File: config.mk
export PLATFORM = ihp-sg13g2
export DESIGN_NAME = mem_arbiter
export DESIGN_NICKNAME = d
export VERILOG_FILES = /design/src/rtl/mem_arbiter_pkg.sv /design/src/rtl/mem_arbiter.sv
export SDC_FILE = /design/constraint.sdc
export NUM_CORES = 1
export LEC_CHECK = 0
export BUFFER_PORTS_ARGS = -buffer_cell sg13g2_buf_2
export CAP_MARGIN = 20
export CORE_ASPECT_RATIO = 0.75
export CORE_MARGIN = 18
export CORE_UTILIZATION = 30
export DETAILED_ROUTE_END_ITERATION = 12
export HOLD_SLACK_MARGIN = 0.03
export MAX_ROUTING_LAYER = Metal4
export SYNTH_ARGS = -nofsm -noshare
export SYNTH_HDL_FRONTEND = slang
export SYNTH_SLANG_ARGS = --single-unit
File: constraint.sdc
create_clock -name CLOCK_50 -period 4.19 [get_ports CLOCK_50]
set_clock_uncertainty 0.05 [all_clocks]
set_input_delay 0.838 -clock CLOCK_50 [delete_from_list [all_inputs] [get_ports CLOCK_50]]
set_output_delay 0.838 -clock CLOCK_50 [all_outputs]
set_load 0.02 [all_outputs]
File: src/rtl/mem_arbiter_pkg.sv
// mem_arbiter_pkg -- shared types for the two-port memory arbiter.
//   arb_state_e : FSM states (IDLE, CMD, RDWAIT)
//   arb_owner_e : which requester owns the outstanding transaction
//   AW_DEF/DW_DEF : default address/data widths
package mem_arbiter_pkg;

  localparam int AW_DEF = 32;
  localparam int DW_DEF = 32;

  typedef enum logic [1:0] {
    IDLE   = 2'd0,
    CMD    = 2'd1,
    RDWAIT = 2'd2
  } arb_state_e;

  typedef enum logic {
    OWN_IF = 1'b0,
    OWN_D  = 1'b1
  } arb_owner_e;

endpackage

File: src/rtl/mem_arbiter.sv
// mem_arbiter -- arbitrates an instruction-fetch port and a data port onto a
// single memory command interface, one transaction outstanding at a time.
//
// Ports
//   CLOCK_50, reset          : clock (rising edge), async active-high reset
//   if_req/if_addr           : fetch read request
//   if_rdata/if_done         : fetch read data, one-cycle completion pulse
//   d_req/d_we/d_addr/d_wdata/d_be : data load/store request
//   d_rdata/d_done           : load data, one-cycle completion pulse
//   if_stall/d_stall         : req AND NOT done, per port
//   mem_req/we/addr/wdata/be : registered memory command, held until mem_ready
//   mem_ready/mem_rvalid/mem_rdata : memory accept and read return
//   busy                     : FSM not in IDLE
//
// Build option: define ARB_FAIRNESS_EN to let fetch win a contested grant
// after MAX_DSTREAK consecutive data grants taken while fetch was waiting.
// Without it, data has strict priority and fetch can starve.
module mem_arbiter
  import mem_arbiter_pkg::*;
#(
  parameter int AW          = AW_DEF,
  parameter int DW          = DW_DEF,
  parameter int MAX_DSTREAK = 4
) (
  input  logic            CLOCK_50,
  input  logic            reset,
  input  logic            if_req,
  input  logic [AW-1:0]   if_addr,
  output logic [DW-1:0]   if_rdata,
  output logic            if_done,
  input  logic            d_req,
  input  logic            d_we,
  input  logic [AW-1:0]   d_addr,
  input  logic [DW-1:0]   d_wdata,
  input  logic [DW/8-1:0] d_be,
  output logic [DW-1:0]   d_rdata,
  output logic            d_done,
  output logic            if_stall,
  output logic            d_stall,
  output logic            mem_req,
  output logic            mem_we,
  output logic [AW-1:0]   mem_addr,
  output logic [DW-1:0]   mem_wdata,
  output logic [DW/8-1:0] mem_be,
  input  logic            mem_ready,
  input  logic            mem_rvalid,
  input  logic [DW-1:0]   mem_rdata,
  output logic            busy
);

  localparam int BW = DW / 8;

  arb_state_e     state_q, state_d;
  arb_owner_e     owner_q, owner_d;
  logic           mem_req_q, mem_req_d;
  logic           mem_we_q, mem_we_d;
  logic [AW-1:0]  mem_addr_q, mem_addr_d;
  logic [DW-1:0]  mem_wdata_q, mem_wdata_d;
  logic [BW-1:0]  mem_be_q, mem_be_d;
  logic           if_done_q, if_done_d;
  logic           d_done_q, d_done_d;
  logic [DW-1:0]  if_rdata_q, if_rdata_d;
  logic [DW-1:0]  d_rdata_q, d_rdata_d;

  // A port whose done is pulsing this cycle has just been served; treating
  // it as ineligible keeps a held req from being granted twice.
  logic if_elig, d_elig, fair_force, pick_if;
  assign if_elig = if_req & ~if_done_q;
  assign d_elig  = d_req  & ~d_done_q;
  assign pick_if = if_elig & (~d_elig | fair_force);

`ifdef ARB_FAIRNESS_EN
  localparam int SW = $clog2(MAX_DSTREAK + 1);
  logic [SW-1:0] streak_q, streak_d;

  assign fair_force = (streak_q == SW'(MAX_DSTREAK));

  // Counts data grants taken while fetch is asking; saturates at the limit.
  always_comb begin
    streak_d = streak_q;
    if (state_q == IDLE && (if_elig | d_elig)) begin
      if (pick_if || !if_req)           streak_d = '0;
      else if (!fair_force)             streak_d = streak_q + SW'(1);
    end
  end

  always_ff @(posedge CLOCK_50 or posedge reset) begin
    if (reset) streak_q <= '0;
    else       streak_q <= streak_d;
  end
`else
  assign fair_force = 1'b0;
`endif

  always_comb begin
    state_d     = state_q;
    owner_d     = owner_q;
    mem_req_d   = mem_req_q;
    mem_we_d    = mem_we_q;
    mem_addr_d  = mem_addr_q;
    mem_wdata_d = mem_wdata_q;
    mem_be_d    = mem_be_q;
    if_done_d   = 1'b0;
    d_done_d    = 1'b0;
    if_rdata_d  = if_rdata_q;
    d_rdata_d   = d_rdata_q;
    case (state_q)
      IDLE: begin
        if (if_elig | d_elig) begin
          state_d   = CMD;
          mem_req_d = 1'b1;
          if (pick_if) begin
            owner_d     = OWN_IF;
            mem_we_d    = 1'b0;
            mem_addr_d  = if_addr;
            mem_wdata_d = '0;
            mem_be_d    = '1;
          end else begin
            owner_d     = OWN_D;
            mem_we_d    = d_we;
            mem_addr_d  = d_addr;
            mem_wdata_d = d_wdata;
            mem_be_d    = d_be;
          end
        end
      end
      CMD: begin
        if (mem_ready) begin
          mem_req_d = 1'b0;
          if (mem_we_q) begin
            // Writes complete on accept; no return phase.
            state_d = IDLE;
            if (owner_q == OWN_IF) if_done_d = 1'b1;
            else                   d_done_d  = 1'b1;
          end else begin
            state_d = RDWAIT;
          end
        end
      end
      RDWAIT: begin
        if (mem_rvalid) begin
          state_d = IDLE;
          if (owner_q == OWN_IF) begin
            if_rdata_d = mem_rdata;
            if_done_d  = 1'b1;
          end else begin
            d_rdata_d = mem_rdata;
            d_done_d  = 1'b1;
          end
        end
      end
      default: state_d = IDLE;
    endcase
  end

  always_ff @(posedge CLOCK_50 or posedge reset) begin
    if (reset) begin
      state_q     <= IDLE;
      owner_q     <= OWN_IF;
      mem_req_q   <= 1'b0;
      mem_we_q    <= 1'b0;
      mem_addr_q  <= '0;
      mem_wdata_q <= '0;
      mem_be_q    <= '0;
      if_done_q   <= 1'b0;
      d_done_q    <= 1'b0;
      if_rdata_q  <= '0;
      d_rdata_q   <= '0;
    end else begin
      state_q     <= state_d;
      owner_q     <= owner_d;
      mem_req_q   <= mem_req_d;
      mem_we_q    <= mem_we_d;
      mem_addr_q  <= mem_addr_d;
      mem_wdata_q <= mem_wdata_d;
      mem_be_q    <= mem_be_d;
      if_done_q   <= if_done_d;
      d_done_q    <= d_done_d;
      if_rdata_q  <= if_rdata_d;
      d_rdata_q   <= d_rdata_d;
    end
  end

  assign mem_req   = mem_req_q;
  assign mem_we    = mem_we_q;
  assign mem_addr  = mem_addr_q;
  assign mem_wdata = mem_wdata_q;
  assign mem_be    = mem_be_q;
  assign if_done   = if_done_q;
  assign d_done    = d_done_q;
  assign if_rdata  = if_rdata_q;
  assign d_rdata   = d_rdata_q;
  assign if_stall  = if_req & ~if_done_q;
  assign d_stall   = d_req & ~d_done_q;
  assign busy      = (state_q != IDLE);

endmodule

==> results of run 1 <==
==> per-stage QoR <==
stage / hold WS (ns) / utilization [%] / power, mW
finish: 0.247 / 41.8 / 6.04
detailed placement: 0.240 / 37.3 / 4.46
global placement: 0.238 / 37.3 / 4.44
CTS: 0.248 / 41.8 / 6.10
floorplan: 0.236 / - / 3.79
global route: 0.260 / 41.8 / 6.33
==> layout make-up <==
class,count,area share (%)
clock buffers,49,10.2
clock inverters,11,0.406
inverters,110,4.18
multi-input cells,222,19.0
flip-flops and latches,139,46.1
repair buffers,340,20.1
==> power groups by stage <==
| stage | clock (mW) | combinational [mW] | sequential (mW) |
|---|---|---|---|
| 2_1_floorplan | 0 | 0.662 | 3.13 |
| 6_report | 1.62 | 1.60 | 2.82 |
| 5_1_grt | 1.71 | 1.75 | 2.87 |
| 3_5_place_dp | 0 | 1.63 | 2.83 |
| 3_3_place_gp | 0 | 1.61 | 2.83 |
| 4_1_cts | 1.64 | 1.63 | 2.83 |
==> layout by cell type (no fill, tap or decap), types with 16 or more instances in the layout <==
master / n
buf_2: 278
buf_8: 33
nand3_1: 34
a221oi_1: 32
o21ai_1: 37
inv_1: 119
nor3_1: 32
dfrbpq_1: 139
buf_16: 16
mux2_1: 60
buf_1: 62
==> worst min-delay path: cells and delay by family (launching register included) <==
family | cells | cell delay [ns]
flip-flops | 1 | 0.18
AO/OA/AOI/OAI | 1 | 0.05
buffers and inverters | 1 | 0.03
==> state kept, by name, summed over array words and instances, names as in the netlist <==
signal	count
d_done	1
mem_we	1
mem_req	1
if_rdata	32
owner_q	1
mem_addr	32
if_done	1
state_q	2
mem_be	4
d_rdata	32
mem_wdata	32
==> logic make-up (layout without fill, tap and decap cells) <==
family	count (synthesis)	count (layout)	share of synthesized area [%]
DFF	139	139	63.6
and+or+nand+nor	82	82	7.05
muxes	64	64	10.9
buffers and inverters	142	510	10.2
AOI/OAI and AO/OA	76	76	8.21
==> worst paths after layout <==
path	slack, ns	cells past startpoint	to
worst max-delay path	1.88	4	d_stall
worst min-delay path	0.25	2	mem_be[2]
worst max register to register	2.43	7	mem_addr[24]
worst min register to register	0.25	2	mem_be[2]
max in group asynchronous	2.40	6	mem_wdata[2]
min in group asynchronous	0.77	2	mem_addr[28]
==> per-layer routing <==
layer | global-route usage, % | part of all wire (%) | vias up
Metal5 | - | 0 | -
Metal4 | 0 | 0.99 | 0
Metal3 | 13.3 | 52 | 62
Metal2 | 14.8 | 47 | 2174
Metal1 | - | - | 2533
==> results.ini, run 1 <==
[status]
run_status=finished with violations
violations=fanout limit

[synthesis]
synth_warnings=1
synth_ff_type=dfrbpq_1
synth_top_area_share_pct=63.6
synth_seq_cells=139
syn_area_per_cell_um2=21.3
netlist_top_cells_area=dfrbpq_1 64%, mux2_1 10%, inv_1 5.5%
synthCells=503
netlist_area_um2=10700
yosysTopAreaCell=dfrbpq_1
seq_area_frac_synth_pct=63.6
synth_nets=642
ys_types=26
synth_most_common_cell=dfrbpq_1
synth_common_cells=139 x dfrbpq_1, 108 x inv_1, 60 x mux2_1

[worst_setup_path]
path_buf_inv=3
r2r-start=d_done
cp_slowest_cell=nand2b_1
path_cells=buf_2 > nand2b_1 > inv_4 > buf_2
worstPathMaxFanout=8
cp_common_cell=buf_2
cp-start-kind=input pin
cp_top_family=simple AND/OR/NAND/NOR gates
worstPathRequired_ns=3.30
crit_type=in -> out
endpoint_kind=output pin
cpPeakStageDelay_ns=0.32
arrival_ns=1.42
startpoint=d_req

[drt]
drtIter0Drc=169
drt-total-wl_um=27100
drc=0
vias=4769
drt_pass1_iterations=4
antenna_left=0
via_per_inst=5.48
metal3_length_um=14100
wl_metal2_um=12700
routedWlPerCell_um=31.1
route.metal4.wl_um=267

[min_path]
hp-class=reg -> reg
hold_start=mem_be[2]

[run]
max-cap-violations=0

[power_and_ir_drop]
p_clk_share_pct=26.8
p_seq_share_pct=46.7
power.leakage_nw=1400
p_sw_mw=1.61
internal_power_mw=4.43
power.density_nw_per_um2=409
sw_frac_of_total_pct=26.6
peakVddDrop_v=0.00338
p_comb_share_pct=26.5

[sta]
setup_tns_ns=0
worstMarginPinSlew_ns=0.403
hold_violations=0
finalCritPeriodShare_pct=55.2
fin_crit_ns=2.31
fmax_mhz=433
maxSlewViolCount=0
worst_slack_ns=1.88
drv_fanout=1
rsz0062_at_grt=no
max_slew_margin_pct=83.9
setup_viol=0

[layout]
multi_input_area_um2=2800
fillers=2127
design_area_um2=14800
seq_area_um2=6810
final_cells=871
fin_nets=1001
diodes=0
drive_gt1_share_pct=38.7
synthToLayoutAreaGrowth_pct=38.0

[cts]
cts_max_path_buffers=3
clk_latency_ns=0.36
cts_setup_buffers=0
cts-buffers-inserted=49
clkTransAtPathRegs_ns=0.03
ctsResizeCount=0
tritoncts=built
htreeDepth=5
ctsHoldBuffers=0
root_buffer=buf_8
cts.sinks=139

[floorplanning]
die_x_um=254
start_util_pct=30.3
io_pins=278
n_tap_cell=0
die_y_um=200
core_um2=35300
die-area_um2=50700
rows=43

[global_route]
grt_max_degree=17
grt_pass1_wl_um=39900
grt_pass1_vias=5456
antenna_found_initial=0
grt_usage_pct=9.74
grt_overflow=0

[placed_design]
dp_slack_ns=1.77
place_inst=811
numPortBuffers=277
gp_congestion=0.759
dp_hpwl_um=22100
place_area_um2=13200

Note: power is estimated with default switching activity, not from simulation.
==> run 2: changes to the inputs <==
==> constraint.sdc (replaced) <==
create_clock -name CLOCK_50 -period 2.01 [get_ports CLOCK_50]
set_clock_uncertainty 0.05 [all_clocks]
set_input_delay 0.402 -clock CLOCK_50 [delete_from_list [all_inputs] [get_ports CLOCK_50]]
set_output_delay 0.402 -clock CLOCK_50 [all_outputs]
set_load 0.02 [all_outputs]
==> results.ini, run 2 (same netlist as run 1, synthesis figures left out) <==
[status]
run_status=finished with violations
violations=fanout limit

[placed_design]
gp_congestion=0.754
dp_hpwl_um=21800
place_area_um2=13300
numPortBuffers=277
place_inst=821

[cts]
cts-buffers-inserted=49
root_buffer=buf_8
clk_latency_ns=0.36
clkTransAtPathRegs_ns=0.02
ctsHoldBuffers=0
htreeDepth=5
tritoncts=built
cts_setup_buffers=0
cts_max_path_buffers=3
ctsResizeCount=0
cts.sinks=139

[worst_setup_path]
crit_type=reg -> out
r2r-start=d_done
endpoint_kind=output pin
worstPathRequired_ns=1.56
cp-start-kind=flop
reg2reg_setup_slack_ns=0.56
worstSetupEndpoint=d_stall
worstPathMaxFanout=7
rr_worst_depth=7
arrival_ns=1.17
r2r_end=mem_addr[25]
startpoint=d_done

[drt]
routedWlPerCell_um=30.6
drt_pass1_iterations=4
drt-total-wl_um=26900
antenna_left=0
vias=4708
drtIter0Drc=156
via_per_inst=5.34
drc=0

[sta]
hold_ws_ns=0.140
setup_tns_ns=0
max_slew_margin_pct=79.8
drv_fanout=1
hold_violations=0
worstMarginPinSlew_ns=0.507
rsz0062_at_grt=no
maxSlewViolCount=0
setup_viol=0
finalCritPeriodShare_pct=80.7
fin_crit_ns=1.62
fmax_mhz=616

[global_route]
grt_pass1_vias=5409
antenna_found_initial=0
grt_pass1_wl_um=39100
grt_max_degree=17
grt_overflow=0
grt_usage_pct=9.58

[layout]
design_area_um2=14900
fin_nets=1011
drive_gt1_share_pct=39.6
postLayoutCoreUtil_pct=42.1
layout_commonest_cell=buf_2
synthToLayoutAreaGrowth_pct=39.1
multi_input_area_um2=2800
final_cell_mix=286 x buf_2, 139 x dfrbpq_1, 118 x inv_1
fillers=2158
seq_area_um2=6810
final_cells=881
diodes=0

[floorplanning]
n_tap_cell=0
die-area_um2=50700
core_um2=35300
start_util_pct=30.3
io_pins=278
rows=43
die_x_um=254
die_y_um=200

[run]
max-cap-violations=0

[power_and_ir_drop]
peakVddDrop_v=0.00957
power.density_nw_per_um2=846
power.leakage_nw=1380

[min_path]
hp-class=in -> reg
whs_path_depth=2

[run 2: cell types whose count changed in the layout (fill, tap and decap cells not counted)]
cell	delta
buf_2	+8
buf_4	+2
buf_1	-1
buf_8	+1
inv_1	-1
inv_2	+1
[run 2: report_power, final]
part           internal (mW)  switching [mW]  total [mW]
clock                   2.37           0.981        3.35
sequential              5.45           0.423        5.88
combinational           1.44            1.93        3.37
total                   9.26            3.33        12.6
[run 2: worst min path at each step]
stage	from	end	slack, ns
after detailed placement	mem_wdata[12]	mem_wdata[12]	0.24
after CTS	d_wdata[18]	mem_wdata[18]	0.12
after global placement	mem_wdata[30]	mem_wdata[30]	0.24
after floorplan	owner_q	d_done	0.24
final	mem_rvalid	state_q[1]	0.14
after global routing	mem_rvalid	state_q[1]	0.12
[run 2: critical path, cell delays in order (launching register included)]
cell and delay (ns):
dfrbpq_1 0.19, nand2b_1 0.18, inv_4 0.07, buf_1 0.21
buf_2 0.16
[run 2: routing by layer]
layer	wire length, um	global-route usage, %
Metal2	13000	14.6
Metal4	53	0
Metal5	0	-
Metal3	13900	13.1
[run 2: cell type report]
type,count,area share [%]
Clock inverter,11,0.402
Multi-Input combinational cell,222,18.8
Timing Repair Buffer,350,20.8
Clock buffer,49,10.1
Inverter,110,4.16
Sequential cell,139,45.8
[run 2: metrics by stage]
stage	setup WS [ns]	total power, mW
2_1_floorplan	0.138	7.88
3_3_place_gp	0.305	9.26
3_5_place_dp	0.289	9.32
4_1_cts	0.337	12.7
5_1_grt	0.270	13.2
6_report	0.387	12.6
